[src/rtl/ld3320_bus_arbiter.sv]
// Round-robin arbiter/sequencer for the LD3320 bus engine. One command is in flight at a time.
// Each access is followed by an idle gap, and a WAIT watchdog keeps a stuck engine from hanging a client.
module ld3320_bus_arbiter #(
  parameter int GAP_CYCLES     = 4,
  parameter int TIMEOUT_CYCLES = 32
) (
  input  logic       clk,
  input  logic       rst_n,
  input  logic       c0_req,
  input  logic       c0_wr,
  input  logic [7:0] c0_addr,
  input  logic [7:0] c0_wdata,
  output logic       c0_ack,
  output logic [7:0] c0_rdata,
  output logic       c0_err,
  input  logic       c1_req,
  input  logic       c1_wr,
  input  logic [7:0] c1_addr,
  input  logic [7:0] c1_wdata,
  output logic       c1_ack,
  output logic [7:0] c1_rdata,
  output logic       c1_err,
  output logic       eng_ena,
  output logic       eng_sel,
  output logic [7:0] eng_addr,
  output logic [7:0] eng_data,
  input  logic [7:0] eng_rdata,
  input  logic       eng_done,
  output logic       busy,
  output logic       grant_id
);

  typedef enum logic [1:0] {S_IDLE, S_ISSUE, S_WAIT, S_GAP} state_t;

  state_t     state;
  logic       last_grant;
  logic [7:0] tcnt;
  logic [7:0] gcnt;
  logic       pick;
  logic       finish;

  // Under contention the client that did not win last time goes next.
  assign pick   = (c0_req && c1_req) ? ~last_grant : c1_req;
  assign finish = eng_done || (tcnt == 8'(TIMEOUT_CYCLES - 1));

  always_ff @(posedge clk or negedge rst_n) begin
    if (!rst_n) begin
      state      <= S_IDLE;
      last_grant <= 1'b1;
      grant_id   <= 1'b0;
      tcnt       <= 8'd0;
      gcnt       <= 8'd0;
      c0_ack     <= 1'b0;
      c0_err     <= 1'b0;
      c0_rdata   <= 8'd0;
      c1_ack     <= 1'b0;
      c1_err     <= 1'b0;
      c1_rdata   <= 8'd0;
      eng_ena    <= 1'b0;
      eng_sel    <= 1'b0;
      eng_addr   <= 8'd0;
      eng_data   <= 8'd0;
      busy       <= 1'b0;
    end else begin
      c0_ack  <= 1'b0;
      c1_ack  <= 1'b0;
      eng_ena <= 1'b0;
      case (state)
        S_IDLE: begin
          if (c0_req || c1_req) begin
            last_grant <= pick;
            grant_id   <= pick;
            eng_sel    <= pick ? c1_wr    : c0_wr;
            eng_addr   <= pick ? c1_addr  : c0_addr;
            eng_data   <= pick ? c1_wdata : c0_wdata;
            eng_ena    <= 1'b1;
            busy       <= 1'b1;
            state      <= S_ISSUE;
          end
        end
        S_ISSUE: begin
          tcnt  <= 8'd0;
          state <= S_WAIT;
        end
        S_WAIT: begin
          if (finish) begin
            // A done arriving in the timeout cycle still counts as success.
            if (grant_id) begin
              c1_ack <= 1'b1;
              c1_err <= ~eng_done;
              if (eng_done && !eng_sel) c1_rdata <= eng_rdata;
            end else begin
              c0_ack <= 1'b1;
              c0_err <= ~eng_done;
              if (eng_done && !eng_sel) c0_rdata <= eng_rdata;
            end
            gcnt  <= 8'd0;
            state <= S_GAP;
          end else begin
            tcnt <= tcnt + 8'd1;
          end
        end
        S_GAP: begin
          if (gcnt == 8'(GAP_CYCLES - 1)) begin
            busy  <= 1'b0;
            state <= S_IDLE;
          end else begin
            gcnt <= gcnt + 8'd1;
          end
        end
        default: begin
          state      <= S_IDLE;
          last_grant <= 1'b1;
          grant_id   <= 1'b0;
          tcnt       <= 8'd0;
          gcnt       <= 8'd0;
          c0_err     <= 1'b0;
          c0_rdata   <= 8'd0;
          c1_err     <= 1'b0;
          c1_rdata   <= 8'd0;
          eng_sel    <= 1'b0;
          eng_addr   <= 8'd0;
          eng_data   <= 8'd0;
          busy       <= 1'b0;
        end
      endcase
    end
  end

endmodule

[config.mk]
export PLATFORM = asap7
export DESIGN_NAME = ld3320_bus_arbiter
export DESIGN_NICKNAME = d
export VERILOG_FILES = /design/src/rtl/ld3320_bus_arbiter.sv
export SDC_FILE = /design/constraint.sdc
export NUM_CORES = 1
export LEC_CHECK = 0
export BUFFER_PORTS_ARGS = -buffer_cell BUFx2_ASAP7_75t_R
export CORE_MARGIN = 1
export CORE_UTILIZATION = 59
export CORNER = BC
export CTS_BUF_LIST = BUFx8_ASAP7_75t_R BUFx16f_ASAP7_75t_R
export CTS_CLUSTER_DIAMETER = 5
export DETAILED_ROUTE_END_ITERATION = 10
export PLACE_DENSITY_LB_ADDON = 0.15
export SLEW_MARGIN = 20
export SYNTH_ARGS = -nofsm -noshare
export SYNTH_HDL_FRONTEND = slang
export SYNTH_SLANG_ARGS = --single-unit
[constraint.sdc]
# times in ps, capacitances in fF
create_clock -name clk -period 480 [get_ports clk]
set_clock_uncertainty 20 [all_clocks]
set_input_delay 24 -clock clk [delete_from_list [all_inputs] [get_ports clk]]
set_output_delay 24 -clock clk [all_outputs]
set_load 10 [all_outputs]
# ---- Yosys cells after proc, flatten, opt, wreduce, memory -nomap -nowiden
# Index checks and enable logic that the tools add are counted.
dict set report totals {
  regBits 59
  input_bits 47
  out_inout_bits 40
  elab_cells 73
}
dict set report classes {
  add_sub_neg 2
  n_eq_ne 10
  mux 24
  bitwise 3
  reduce_logical 18
}
# cell count
set op_table {}
lappend op_table {{8-bit two-way mux} 5}
lappend op_table {{8-bit case mux with 2 select lines} 2}
lappend op_table {{8-bit by 1-bit adder with 8-bit output (second input constant)} 2}
lappend op_table {{3-bit AND reduction} 5}
lappend op_table {{1-bit two-way mux} 12}
lappend op_table {{2-bit != test (second input constant)} 5}
lappend op_table {{8-bit by 2-bit equality test with 1-bit output (second input constant)} 1}
lappend op_table {{8-bit by 5-bit equality test with 1-bit output (second input constant)} 1}
lappend op_table {{2-bit case mux with 4 select lines} 1}
lappend op_table {{4-bit AND reduction} 2}
lappend op_table {{2-bit two-way mux} 3}
lappend op_table {{2-bit nonzero test} 3}
lappend op_table {{2-bit equality test (second input constant)} 2}
lappend op_table {{2-bit AND reduction} 2}
lappend op_table {{1-bit inverter} 3}
lappend op_table {{2-bit by 1-bit equality test with 1-bit output (second input constant)} 1}
lappend op_table {{1-bit logical AND} 2}
lappend op_table {{2-bit zero test} 1}
lappend op_table {{1-bit logical OR} 2}
lappend op_table {{1-bit case mux with 2 select lines} 1}
lappend op_table {{1-bit zero test} 1}

# ---- Longest topological paths before layout
# Gate-level depths: netlist of the first run.
dict set report logic_depth {
  word_depth 4
  depth_mapped 7
  mapped_depth_nobuf 4
}

# ---- Worst setup path after synthesis of the first run
# OpenSTA, ideal clock, no wires.
dict set report synth_path {
  path_type {reg-to-reg}
  from {register grant_id}
  to {register c0_rdata[0]}
  setup_time_ps 14.6
  t_arrival_ps 185.2
  t_required_ps 445.4
  path_slack_ps 260.2
  stages_incl_launch_ff 7
  path_buffers 2
  synth_period_minus_slack_ps 219.8
  path_cell_list {DFFASRHQNx1 INVx1 OR5x1 BUFx3 BUFx3 NAND2x1 OA21x2}
}
dict set report synth_via {
  elab_chain_len 2
}
# element line
set synth_rtl {}
lappend synth_rtl {{start, declared} 30} ;# output logic grant_id
lappend synth_rtl {{start signal, assigned} 72} ;# grant_id <= pick;
lappend synth_rtl {{1-bit inverter (no source line)} --}
lappend synth_rtl {{4-bit AND reduction (no source line)} --}
lappend synth_rtl {{end signal, assigned} 95} ;# if (eng_done && !eng_sel) c0_rdata <= eng_rdata;
lappend synth_rtl {{end, declared} 14} ;# output logic [7:0] c0_rdata,
# No other way between the ends.
# A chain may end at the register's enable or synchronous reset.

# ---- Worst setup path after layout of the first run
dict set report layout_path {
  from {register last_grant}
  to {register eng_data[2]}
}
dict set report layout_via {
  elab_chain_len 3
}
# element line
set layout_rtl {}
lappend layout_rtl {{start, declared} 36} ;# logic last_grant;
lappend layout_rtl {{start signal, assigned} 71} ;# last_grant <= pick;
lappend layout_rtl {{1-bit inverter} 43} ;# assign pick = (c0_req && c1_req) ? ~last_grant : c1_req;
lappend layout_rtl {{1-bit two-way mux} 43}
lappend layout_rtl {{8-bit two-way mux} 75} ;# eng_data <= pick ? c1_wdata : c0_wdata;
lappend layout_rtl {{end signal, assigned} 75}
lappend layout_rtl {{end, declared} 26} ;# output logic [7:0] eng_data,
# No other way between the ends.

==> run_results.csv, run 1 <==
group,metric,value,unit
route,ant_nets,0,
route,avgRoutedWirePerCell,1.74,um
timing,fin_crit_sh,0.544,
synth,synth_cells,321,
clocking,clk_latency,40,ps
synth,synth_top_area_cell,"DFFASRHQNx1",
worst_setup_path,cp_max_fo,20,
floorplanning,dieArea,119,um2
finish,finalNetCount,559,
worst_setup_path,worst_r2r_path_depth,3,
synth,synth_area_leaders,"DFFASRHQNx1 (48%), AOI211x1 (6.3%), INVx1 (6.1%)",
floorplanning,start_util,0.614,
floorplanning,ioPinCount,87,
synth,synth-xor-area-share,0,
worst_setup_path,crit_type,"flip-flop to flip-flop",
power,total_power,0.00111,W
floorplanning,die_w,10.9,um
clocking,cts_sinks,59,
synth,synth.distinct_cells,31,
place,dp_hpwl,680,um
synth,async_flop_share,1.00,
route,vias,3805,
grt,grt_max_degree,60,
clocking,cts.htree.levels,3,
timing,fin_ws,219,ps
clocking,cts_max_path_buffers,2,
finish,area_growth,33.0,%
clocking,clockRootBuffer,"BUFx8",
route,viasPerCell,6.55,
finish,drive_above_1_share,0.422,
synth,synth_comb_area_leader,"compound AO/OA/AOI/OAI gates",
place,dp_slack,226,ps
clocking,cts_tree,"built",
worst_setup_path,worstPathCellList,"OAI21x1 > AOI211x1 > AOI21x1",
floorplanning,core,76.5,um2
synth,synth_top_area_share,0.476,
clocking,cts_buffers,9,
finish,antenna-diode-count,0,
run,maxCapViolCount,0,
power,total_leakage_power,29.3,nW
timing,period_minus_slack,261,ps
timing,max-slew-margin-rel,0.400,
timing,hold_violations,0,
timing,hold_slack,0.585,ps
synth,yosysSeqAreaShare,0.476,
floorplanning,die_height,10.9,um
timing,drv_slew,0,
synth,dominantRegCellSynth,"DFFASRHQNx1",
timing,max_freq,3.83,GHz
power,vdd_drop_max,5310,uV
grt,gr-total-overflow,0,
timing,setup_tns,0,ps
clocking,clk_pin_slew,11,ps
grt,grt_pass1_wl,1.65,mm
synth,ys_ff_latch,59,
grt,grt_usage,0.106,
route,routed_wl,1.01,mm
worst_setup_path,reg2reg_slack,219,ps
route,drt_iter0_markers,161,
worst_setup_path,max_stage_delay,85,ps
floorplanning,num_rows,32,
synth,netlist_area,47.0,um2
finish,fill_cells,353,
timing,worst_slew_pin_slew,192,ps
worst_setup_path,crit_required,485,ps
clocking,post_cts_resized,0,
synth,ys_warn_count,1,
route,drt-pass1-iter-count,4,
timing,rsz0062_at_grt,"false",
run_status,status,"finished, final reports clean",
synth,synth_fa_ha_area_frac,0,
timing,setup_viol,0,
worst_setup_path,arrival,266,ps
route,drc,0,
synth,yosys.area_share.simple,0.141,
grt,grt_pass1_vias,3612,
hold_path,hold_path.class,"primary input to async pin",
place,gp_congestion,0.563,
worst_setup_path,cpMaxStageDelayCell,"OAI21x1",
power,power_density,17700,nW/um2
synth,synth.avg_cell_area,0.146,um2
synth,synth_compound_area_frac,0.285,
place,io_buffers,86,
worst_setup_path,end_kind,"flip-flop",
worst_setup_path,worst_setup_path_start_kind,"flip-flop",
## logic make-up after synthesis
logic type / after synthesis
compound gates: 107
buf+inv: 85
flops: 59
other cells: 1
simple gates: 69
## cells in the final DEF, fill, tap and decap left out, drive strengths merged, types with 2 or more instances in the layout
cell,count
BUF,152
INV,71
DFFASRHQN,59
TIEHI,59
OA211,23
NAND2,21
OA21,20
AOI21,19
AOI211,17
AND2,10
AO21,10
AND3,8
AO221,8
OR3,7
OAI21,6
OR5,5
NOR2,4
AND5,4
OR2,3
AND4,3
AO32,2
NOR3,2
## registers in the layout, indices dropped and copies added (netlist names), 2 cells and up
| register | cells |
|---|---|
| eng_data | 8 |
| eng_addr | 8 |
| state | 2 |
| c0_rdata | 8 |
| gcnt | 8 |
| tcnt | 8 |
| c1_rdata | 8 |
## through the flow
step	utilization	instances	cell area, um2
4_1_cts	0.816	580	62.4
3_5_place_dp	0.737	512	56.4
5_1_grt	0.817	581	62.5
3_3_place_gp	0.731	510	56.0
2_1_floorplan	-	379	49.5
6_report	0.817	581	62.5
## cells in the mapped netlist, types with 6 or more instances
cell	instances
AO221x1	7
BUFx3	6
OA21x2	20
INVx1	65
NAND2x1	21
AOI21x1	19
AOI211x1	17
AND2x2	10
BUFx2	10
OA211x2	23
OR3x1	7
DFFASRHQNx1	59
AO21x1	10
AND3x1	8
OAI21x1	6
## power by group
group          total [W]  internal, W  switching, W  leakage, nW
clock           0.000181     0.000107     0.0000735         1.89
sequential      0.000360     0.000283     0.0000771         6.90
combinational   0.000568     0.000192      0.000375         20.5
total            0.00111     0.000582      0.000526         29.3
## path summary, 6_finish.rpt
check,from,to
min in group clk,c1_wdata[0],eng_data[0]
setup reg to reg,last_grant,eng_data[2]
setup / recovery,last_grant,eng_data[2]
max in group asynchronous,rst_n,last_grant
hold reg to reg,eng_addr[1],eng_addr[1]
hold / removal,rst_n,eng_addr[5]
## critical path, delay by kind of cell, from the launching register on
kind / cells / cell delay [ps]
flip-flops: 1 / 82
AO/OA/AOI/OAI: 3 / 141
## final cells by class
class / instances / area (um2) / area share
sequential: 59 / 22.4 / 0.358
multi-input combinational: 176 / 20.0 / 0.320
timing repair buffer: 141 / 10.5 / 0.169
inverter: 66 / 2.90 / 0.0464
tie: 59 / 2.58 / 0.0413
clock buffer: 11 / 1.92 / 0.0308
tap: 64 / 1.87 / 0.0299
clock inverter: 5 / 0.335 / 0.00537
## per-layer routing
metal,track usage,wire length (um)
M3,0.219,523
M5,0.0418,50
M6,0,0
M4,0.0369,103
M2,0.221,337
M7,0,0
## repair_timing
action	4_1_cts	5_1_grt
endpoints found under the hold margin	35	1
setup buffers	0	0
hold buffers	52	1
(Power assumes the default switching activity.)
==> run 2, diff against run 1 <==
- CORE_UTILIZATION: 59 -> 55
- clock period: 480 -> 260 ps (I/O delays scaled with it)
==> run 2 against run 1 <==
Effect of this change:
- count of clock-buffer cells in the layout decreased by 1
- die area increased by 5.9%
- wire length increased by 0.49%
- global-route usage decreased by 0.17 points
- setup slack got worse by 190 ps
- register-to-register slack got worse by 190 ps
- critical path depth increased by 1
- sequential power increased by 78%
- cell count increased by 7.9%
- flip-flop and latch count unchanged
- largest cell class unchanged
==> run_results.csv, run 2 (synthesis gave the netlist of run 1 again) <==
group,metric,value,unit
route,vias,3967,
clocking,cts_sinks,59,
route,avgRoutedWirePerCell,1.62,um
grt,grt_usage,0.104,
clocking,clockRootBuffer,"BUFx8",
worst_setup_path,rr_startpoint,"state[1]",
timing,fin_ws,32.3,ps
hold_path,worstHoldPathCells,5,
place,dp_cells,520,
timing,rsz0062_at_grt,"false",
worst_setup_path,crit_type,"flip-flop to flip-flop",
place,dp_slack,47.4,ps
timing,period_minus_slack,228,ps
grt,grt_max_degree,33,
place,gp_congestion,0.578,
power,vdd_drop_max,10400,uV
finish,layout_common_cells,"BUFx2 (177), INVx1 (67), DFFASRHQNx1 (59), TIEHIx1 (59), OA211x2 (23)",
place,dp_hpwl,672,um
hold_path,hp-start,"c0_req",
finish,antenna-diode-count,0,
clocking,cts_buffers,9,
route,drt_iter0_markers,92,
worst_setup_path,crit_required,266,ps
finish,finalNetCount,603,
floorplanning,die_height,11.2,um
grt,grt_pass1_vias,3768,
finish,layoutNonFillerInstCount,627,
floorplanning,ioPinCount,87,
grt,m4_usage,0.0449,
power,total_leakage_power,31.3,nW
worst_setup_path,path_depth,4,
worst_setup_path,reg2reg_slack,32,ps
worst_setup_path,cpMaxStageDelayCell,"OR5x1",
timing,fin_crit_sh,0.876,
route,routed_wl,1.02,mm
floorplanning,dieArea,126,um2
grt,gr-total-overflow,0,
floorplanning,start_util,0.574,
timing,setup_viol,0,
power,power_density,31700,nW/um2
timing,hold_violations,0,
clocking,clk_pin_slew,11,ps
worst_setup_path,timing.rr.end,"c1_rdata[5]",
timing,setup_tns,0,ps
timing,worst_slew_pin_slew,97.3,ps
grt,grt_pass1_wl,1.70,mm
place,io_buffers,86,
route,ant_nets,0,
clocking,cts_tree,"built",
clocking,cts_max_path_buffers,2,
floorplanning,num_rows,33,
worst_setup_path,crit_buf_inv,1,
power,total_power,0.00208,W
worst_setup_path,end_kind,"flip-flop",
grt,gr-usage-m3,0.216,
grt,globalRoutem2Util,0.215,
floorplanning,core,81.8,um2
run,maxCapViolCount,0,
worst_setup_path,worstPathCellList,"OR5x1 > NAND2x1 > OA21x2 > BUFx2",
finish,area_growth,39.5,%
route,viasPerCell,6.33,
worst_setup_path,max_stage_delay,76,ps
finish,drive_above_1_share,0.465,
clocking,clk_latency,40,ps
worst_setup_path,worst_setup_path_start_kind,"flip-flop",
route,drc,0,
worst_setup_path,arrival,234,ps
worst_setup_path,cp_max_fo,15,
clocking,cts.htree.levels,3,
run_status,status,"finished, final reports clean",
finish,fill_cells,367,
timing,max-slew-margin-rel,0.696,
hold_path,hold_path.class,"primary input to flip-flop",
grt,grt_most_used_layer,"M3",
timing,max_freq,4.39,GHz
finish,multi_input_area,20.0,um2
hold_path,hold_end,"last_grant",
route,drt-pass1-iter-count,4,
worst_setup_path,critical-path-top-delay-family,"simple AND/OR/NAND/NOR gates",
finish,layout_commonest_cell,"BUFx2",
worst_setup_path,worst_r2r_path_depth,4,
finish,regArea,22.4,um2
floorplanning,die_w,11.2,um
timing,drv_slew,0,
==> run 2: changes by cell type in the layout (fill, tap and decap cells not counted) <==
| cell | change |
|---|---|
| INVx3 | -1 |
| INVx4 | +1 |
| BUFx12f | -1 |
| INVx1 | +1 |
| BUFx3 | +7 |
| BUFx2 | +38 |
| BUFx8 | -1 |
==> run 2: worst max path at each step <==
stage | start | end
floorplan | grant_id | c0_rdata[0]
global placement | state[1] | c1_rdata[6]
detailed placement | state[1] | c1_rdata[5]
CTS | state[1] | c1_rdata[5]
global route | state[1] | c1_rdata[0]
finish | state[1] | c1_rdata[5]
==> run 2: metal layers <==
layer | wire [um] | up-vias
M1 | - | 1513
M2 | 335 | 2091
M3 | 515 | 313
M4 | 128 | 50
M5 | 38 | 0
M6 | 0 | 0
M7 | 0 | -
==> run 2: power by group <==
group / internal (W) / switching (W) / total, W
Combinational: 0.000393 / 0.000725 / 0.00112
Sequential: 0.000521 / 0.000120 / 0.000641
Clock: 0.000182 / 0.000136 / 0.000318
==> run 2: cell type report <==
class | instances | share of cell area
Clock buffer | 10 | 0.0267
Timing Repair Buffer | 185 | 0.208
Clock inverter | 6 | 0.00601
Sequential cell | 59 | 0.341
Multi-Input combinational cell | 176 | 0.305
Tap cell | 66 | 0.0294
Inverter | 66 | 0.0443
Tie cell | 59 | 0.0394
==> run 2: repair_timing <==
item | 4_1_cts | 5_1_grt
endpoints found under the hold margin | 63 | 0
endpoints found under the setup margin | 0 | 0
resized for setup | 0 | 0
setup buffers | 0 | 0
hold buffers | 91 | 0
==> run 2: worst reg2reg max path, stage delays in order (launching register included) <==
cell and delay [ps]:
DFFASRHQNx1 65, OR5x1 77, NAND2x1 22, OA21x2 18
BUFx2 13
==> run 2: through the flow <==
stage                     utilization  cell area (um2)  hold slack [ps]
after floorplan                     -             49.5            -32.8
after global placement          0.694             56.8             9.45
after detailed placement        0.694             56.8             9.16
after CTS                       0.801             65.6            0.187
after global routing            0.801             65.6            0.644
final                           0.801             65.6             1.40
==> run 3, diff against run 2 <==
- PLACE_DENSITY: unset -> 0.91
- PLACE_DENSITY_LB_ADDON: 0.15 -> unset
==> run 3 against run 2 <==
Effect of this change:
- fmax is 3.8% lower
- highest routed layer unchanged
- total power is 3.2% higher
- worst hold slack better by 1.6 ps
- die area stayed put
- sequential power is 1% higher
- critical endpoint is now eng_sel
- largest power group unchanged
- clock power is 11% higher
==> run_results.csv, run 3 (synthesis gave the netlist of run 1 again) <==
group,metric,value,unit
run_status,status,"finished, final reports clean",
hold_path,hp-start,"c1_wdata[3]",
worst_setup_path,worst_r2r_path_depth,7,
hold_path,worstHoldPathCells,5,
clocking,hold_buffers,95,
floorplanning,start_util,0.574,
worst_setup_path,rr_startpoint,"state[1]",
power,swShare,0.472,
finish,finalNetCount,606,
power,p_clk_frac,0.164,
route,drc,0,
timing,rsz0062_at_grt,"false",
timing,setup_tns,0,ps
floorplanning,dieArea,126,um2
timing,fin_crit_sh,0.910,
worst_setup_path,arrival,243,ps
clocking,clockRootBuffer,"BUFx8",
floorplanning,ioPinCount,87,
finish,drive_above_1_share,0.472,
place,gp_congestion,0.560,
power,seqPwrFrac,0.303,
worst_setup_path,worst_setup_path_start_kind,"flip-flop",
power,total_leakage_power,31.7,nW
worst_setup_path,critical-path-top-delay-family,"buffers and inverters",
clocking,cts_buffers,9,
clocking,clk_latency,39,ps
route,drt_iter0_markers,130,
place,io_buffers,86,
worst_setup_path,reg2reg_slack,23,ps
floorplanning,core,81.8,um2
finish,layout_commonest_cell,"BUFx2",
worst_setup_path,crit_required,267,ps
timing,worst_slew_pin_slew,125,ps
hold_path,hold_path.class,"primary input to flip-flop",
worst_setup_path,crit_buf_inv,3,
route,ant_nets,0,
power,total_power,0.00214,W
worst_setup_path,end_kind,"flip-flop",
timing,setup_viol,0,
finish,layout_common_cells,"BUFx2 (181), INVx1 (65), DFFASRHQNx1 (59), TIEHIx1 (59), OA211x2 (23)",
finish,antenna-diode-count,0,
clocking,cts_sinks,59,
route,viasPerCell,6.61,
route,routed_wl,1.23,mm
floorplanning,die_height,11.2,um
timing,drv_slew,0,
worst_setup_path,crit_type,"flip-flop to flip-flop",
power,power_density,32500,nW/um2
route,avgRoutedWirePerCell,1.95,um
worst_setup_path,timing.rr.end,"eng_sel",
run,maxCapViolCount,0,
timing,max_freq,4.23,GHz
power,comb_power_share,0.533,
grt,grt_pass1_vias,4097,
grt,gr-total-overflow,0,
power,vdd_drop_max,13800,uV
route,vias,4163,
clocking,cts_tree,"built",
power,p_switching,0.00101,W
finish,fill_cells,316,
clocking,clk_pin_slew,11,ps
timing,hold_violations,0,
route,drt-pass1-iter-count,4,
grt,grt_pass1_wl,1.95,mm
clocking,cts_max_path_buffers,2,
clocking,cts.htree.levels,3,
worst_setup_path,cpMaxStageDelayCell,"DFFASRHQNx1",
timing,max-slew-margin-rel,0.611,
worst_setup_path,worstPathCellList,"AND2x2 > OAI21x1 > BUFx6f > AOI211x1 > BUFx2 > AOI21x1 > BUFx2",
power,intPower,0.00113,W
grt,grt_max_degree,38,
worst_setup_path,cp_common_cell,"BUFx2",
timing,period_minus_slack,237,ps
place,dp_hpwl,714,um
hold_path,hold_end,"eng_data[3]",
worst_setup_path,max_stage_delay,66,ps
clocking,post_cts_resized,0,
floorplanning,num_rows,33,
floorplanning,die_w,11.2,um
worst_setup_path,cp_max_fo,34,
finish,area_growth,40.5,%
clocking,cts_setup_buffers,0,
grt,grt_usage,0.123,
-- run 3: cell count changes in the layout (fill, tap and decap cells not counted) --
cell and change:
BUFx8 +2, INVx1 -2, INVx4 -1, INVx2 +1
BUFx3 -1, BUFx2 +4
-- run 3: worst max path at each step --
stage	start	to	slack, ps	depth (start not counted)
after CTS	state[1]	eng_sel	25	7
after detailed placement	state[1]	c0_rdata[5]	47	3
after global routing	state[1]	eng_sel	13	7
after global placement	state[1]	c0_rdata[3]	51	3
after floorplan	grant_id	c0_rdata[0]	40	6
final	state[1]	eng_sel	23	7
-- run 3: area by class of cell --
type / count / area (um2) / area share
tap: 66 / 1.92 / 0.0292
multi-input combinational: 176 / 20.0 / 0.303
clock buffer: 12 / 2.10 / 0.0318
tie: 59 / 2.58 / 0.0391
clock inverter: 4 / 0.277 / 0.00420
sequential: 59 / 22.4 / 0.339
timing repair buffer: 188 / 13.9 / 0.210
inverter: 66 / 2.90 / 0.0440
-- run 3: power groups by stage --
| stage | Sequential, W | Clock, W | Combinational, W |
|---|---|---|---|
| finish | 0.000649 | 0.000352 | 0.00114 |
| global route | 0.000657 | 0.000361 | 0.00117 |
| CTS | 0.000645 | 0.000347 | 0.00112 |
| detailed placement | 0.000650 | 0 | 0.00105 |
| global placement | 0.000647 | 0 | 0.00103 |
| floorplan | 0.000626 | 0 | 0.000884 |
-- run 3: per-layer routing --
layer	track usage	vias to the layer above	wire, um
M5	0.0556	0	74
M6	0	0	0
M1	-	1519	-
M7	0	-	0
M4	0.0458	82	155
M3	0.283	378	675
M2	0.216	2184	322
-- run 3: worst reg2reg max path, stage by stage, from the launching register on --
cell         delay, ps
DFFASRHQNx1         66
AND2x2              33
OAI21x1             15
BUFx6f              35
AOI211x1            14
BUFx2               20
AOI21x1              8
BUFx2               14
-- run 3: stage by stage --
stage               cell area [um2]  cells  setup WS [ps]  hold slack (ps)  utilization
floorplan                      49.5    379           40.2            -32.8            -
global placement               56.7    519           51.5             10.6        0.693
detailed placement             56.7    519           47.2             10.9        0.693
CTS                            66.0    630           25.2             1.54        0.807
global route                   66.0    630           12.9             3.37        0.807
finish                         66.0    630           23.4             2.96        0.807
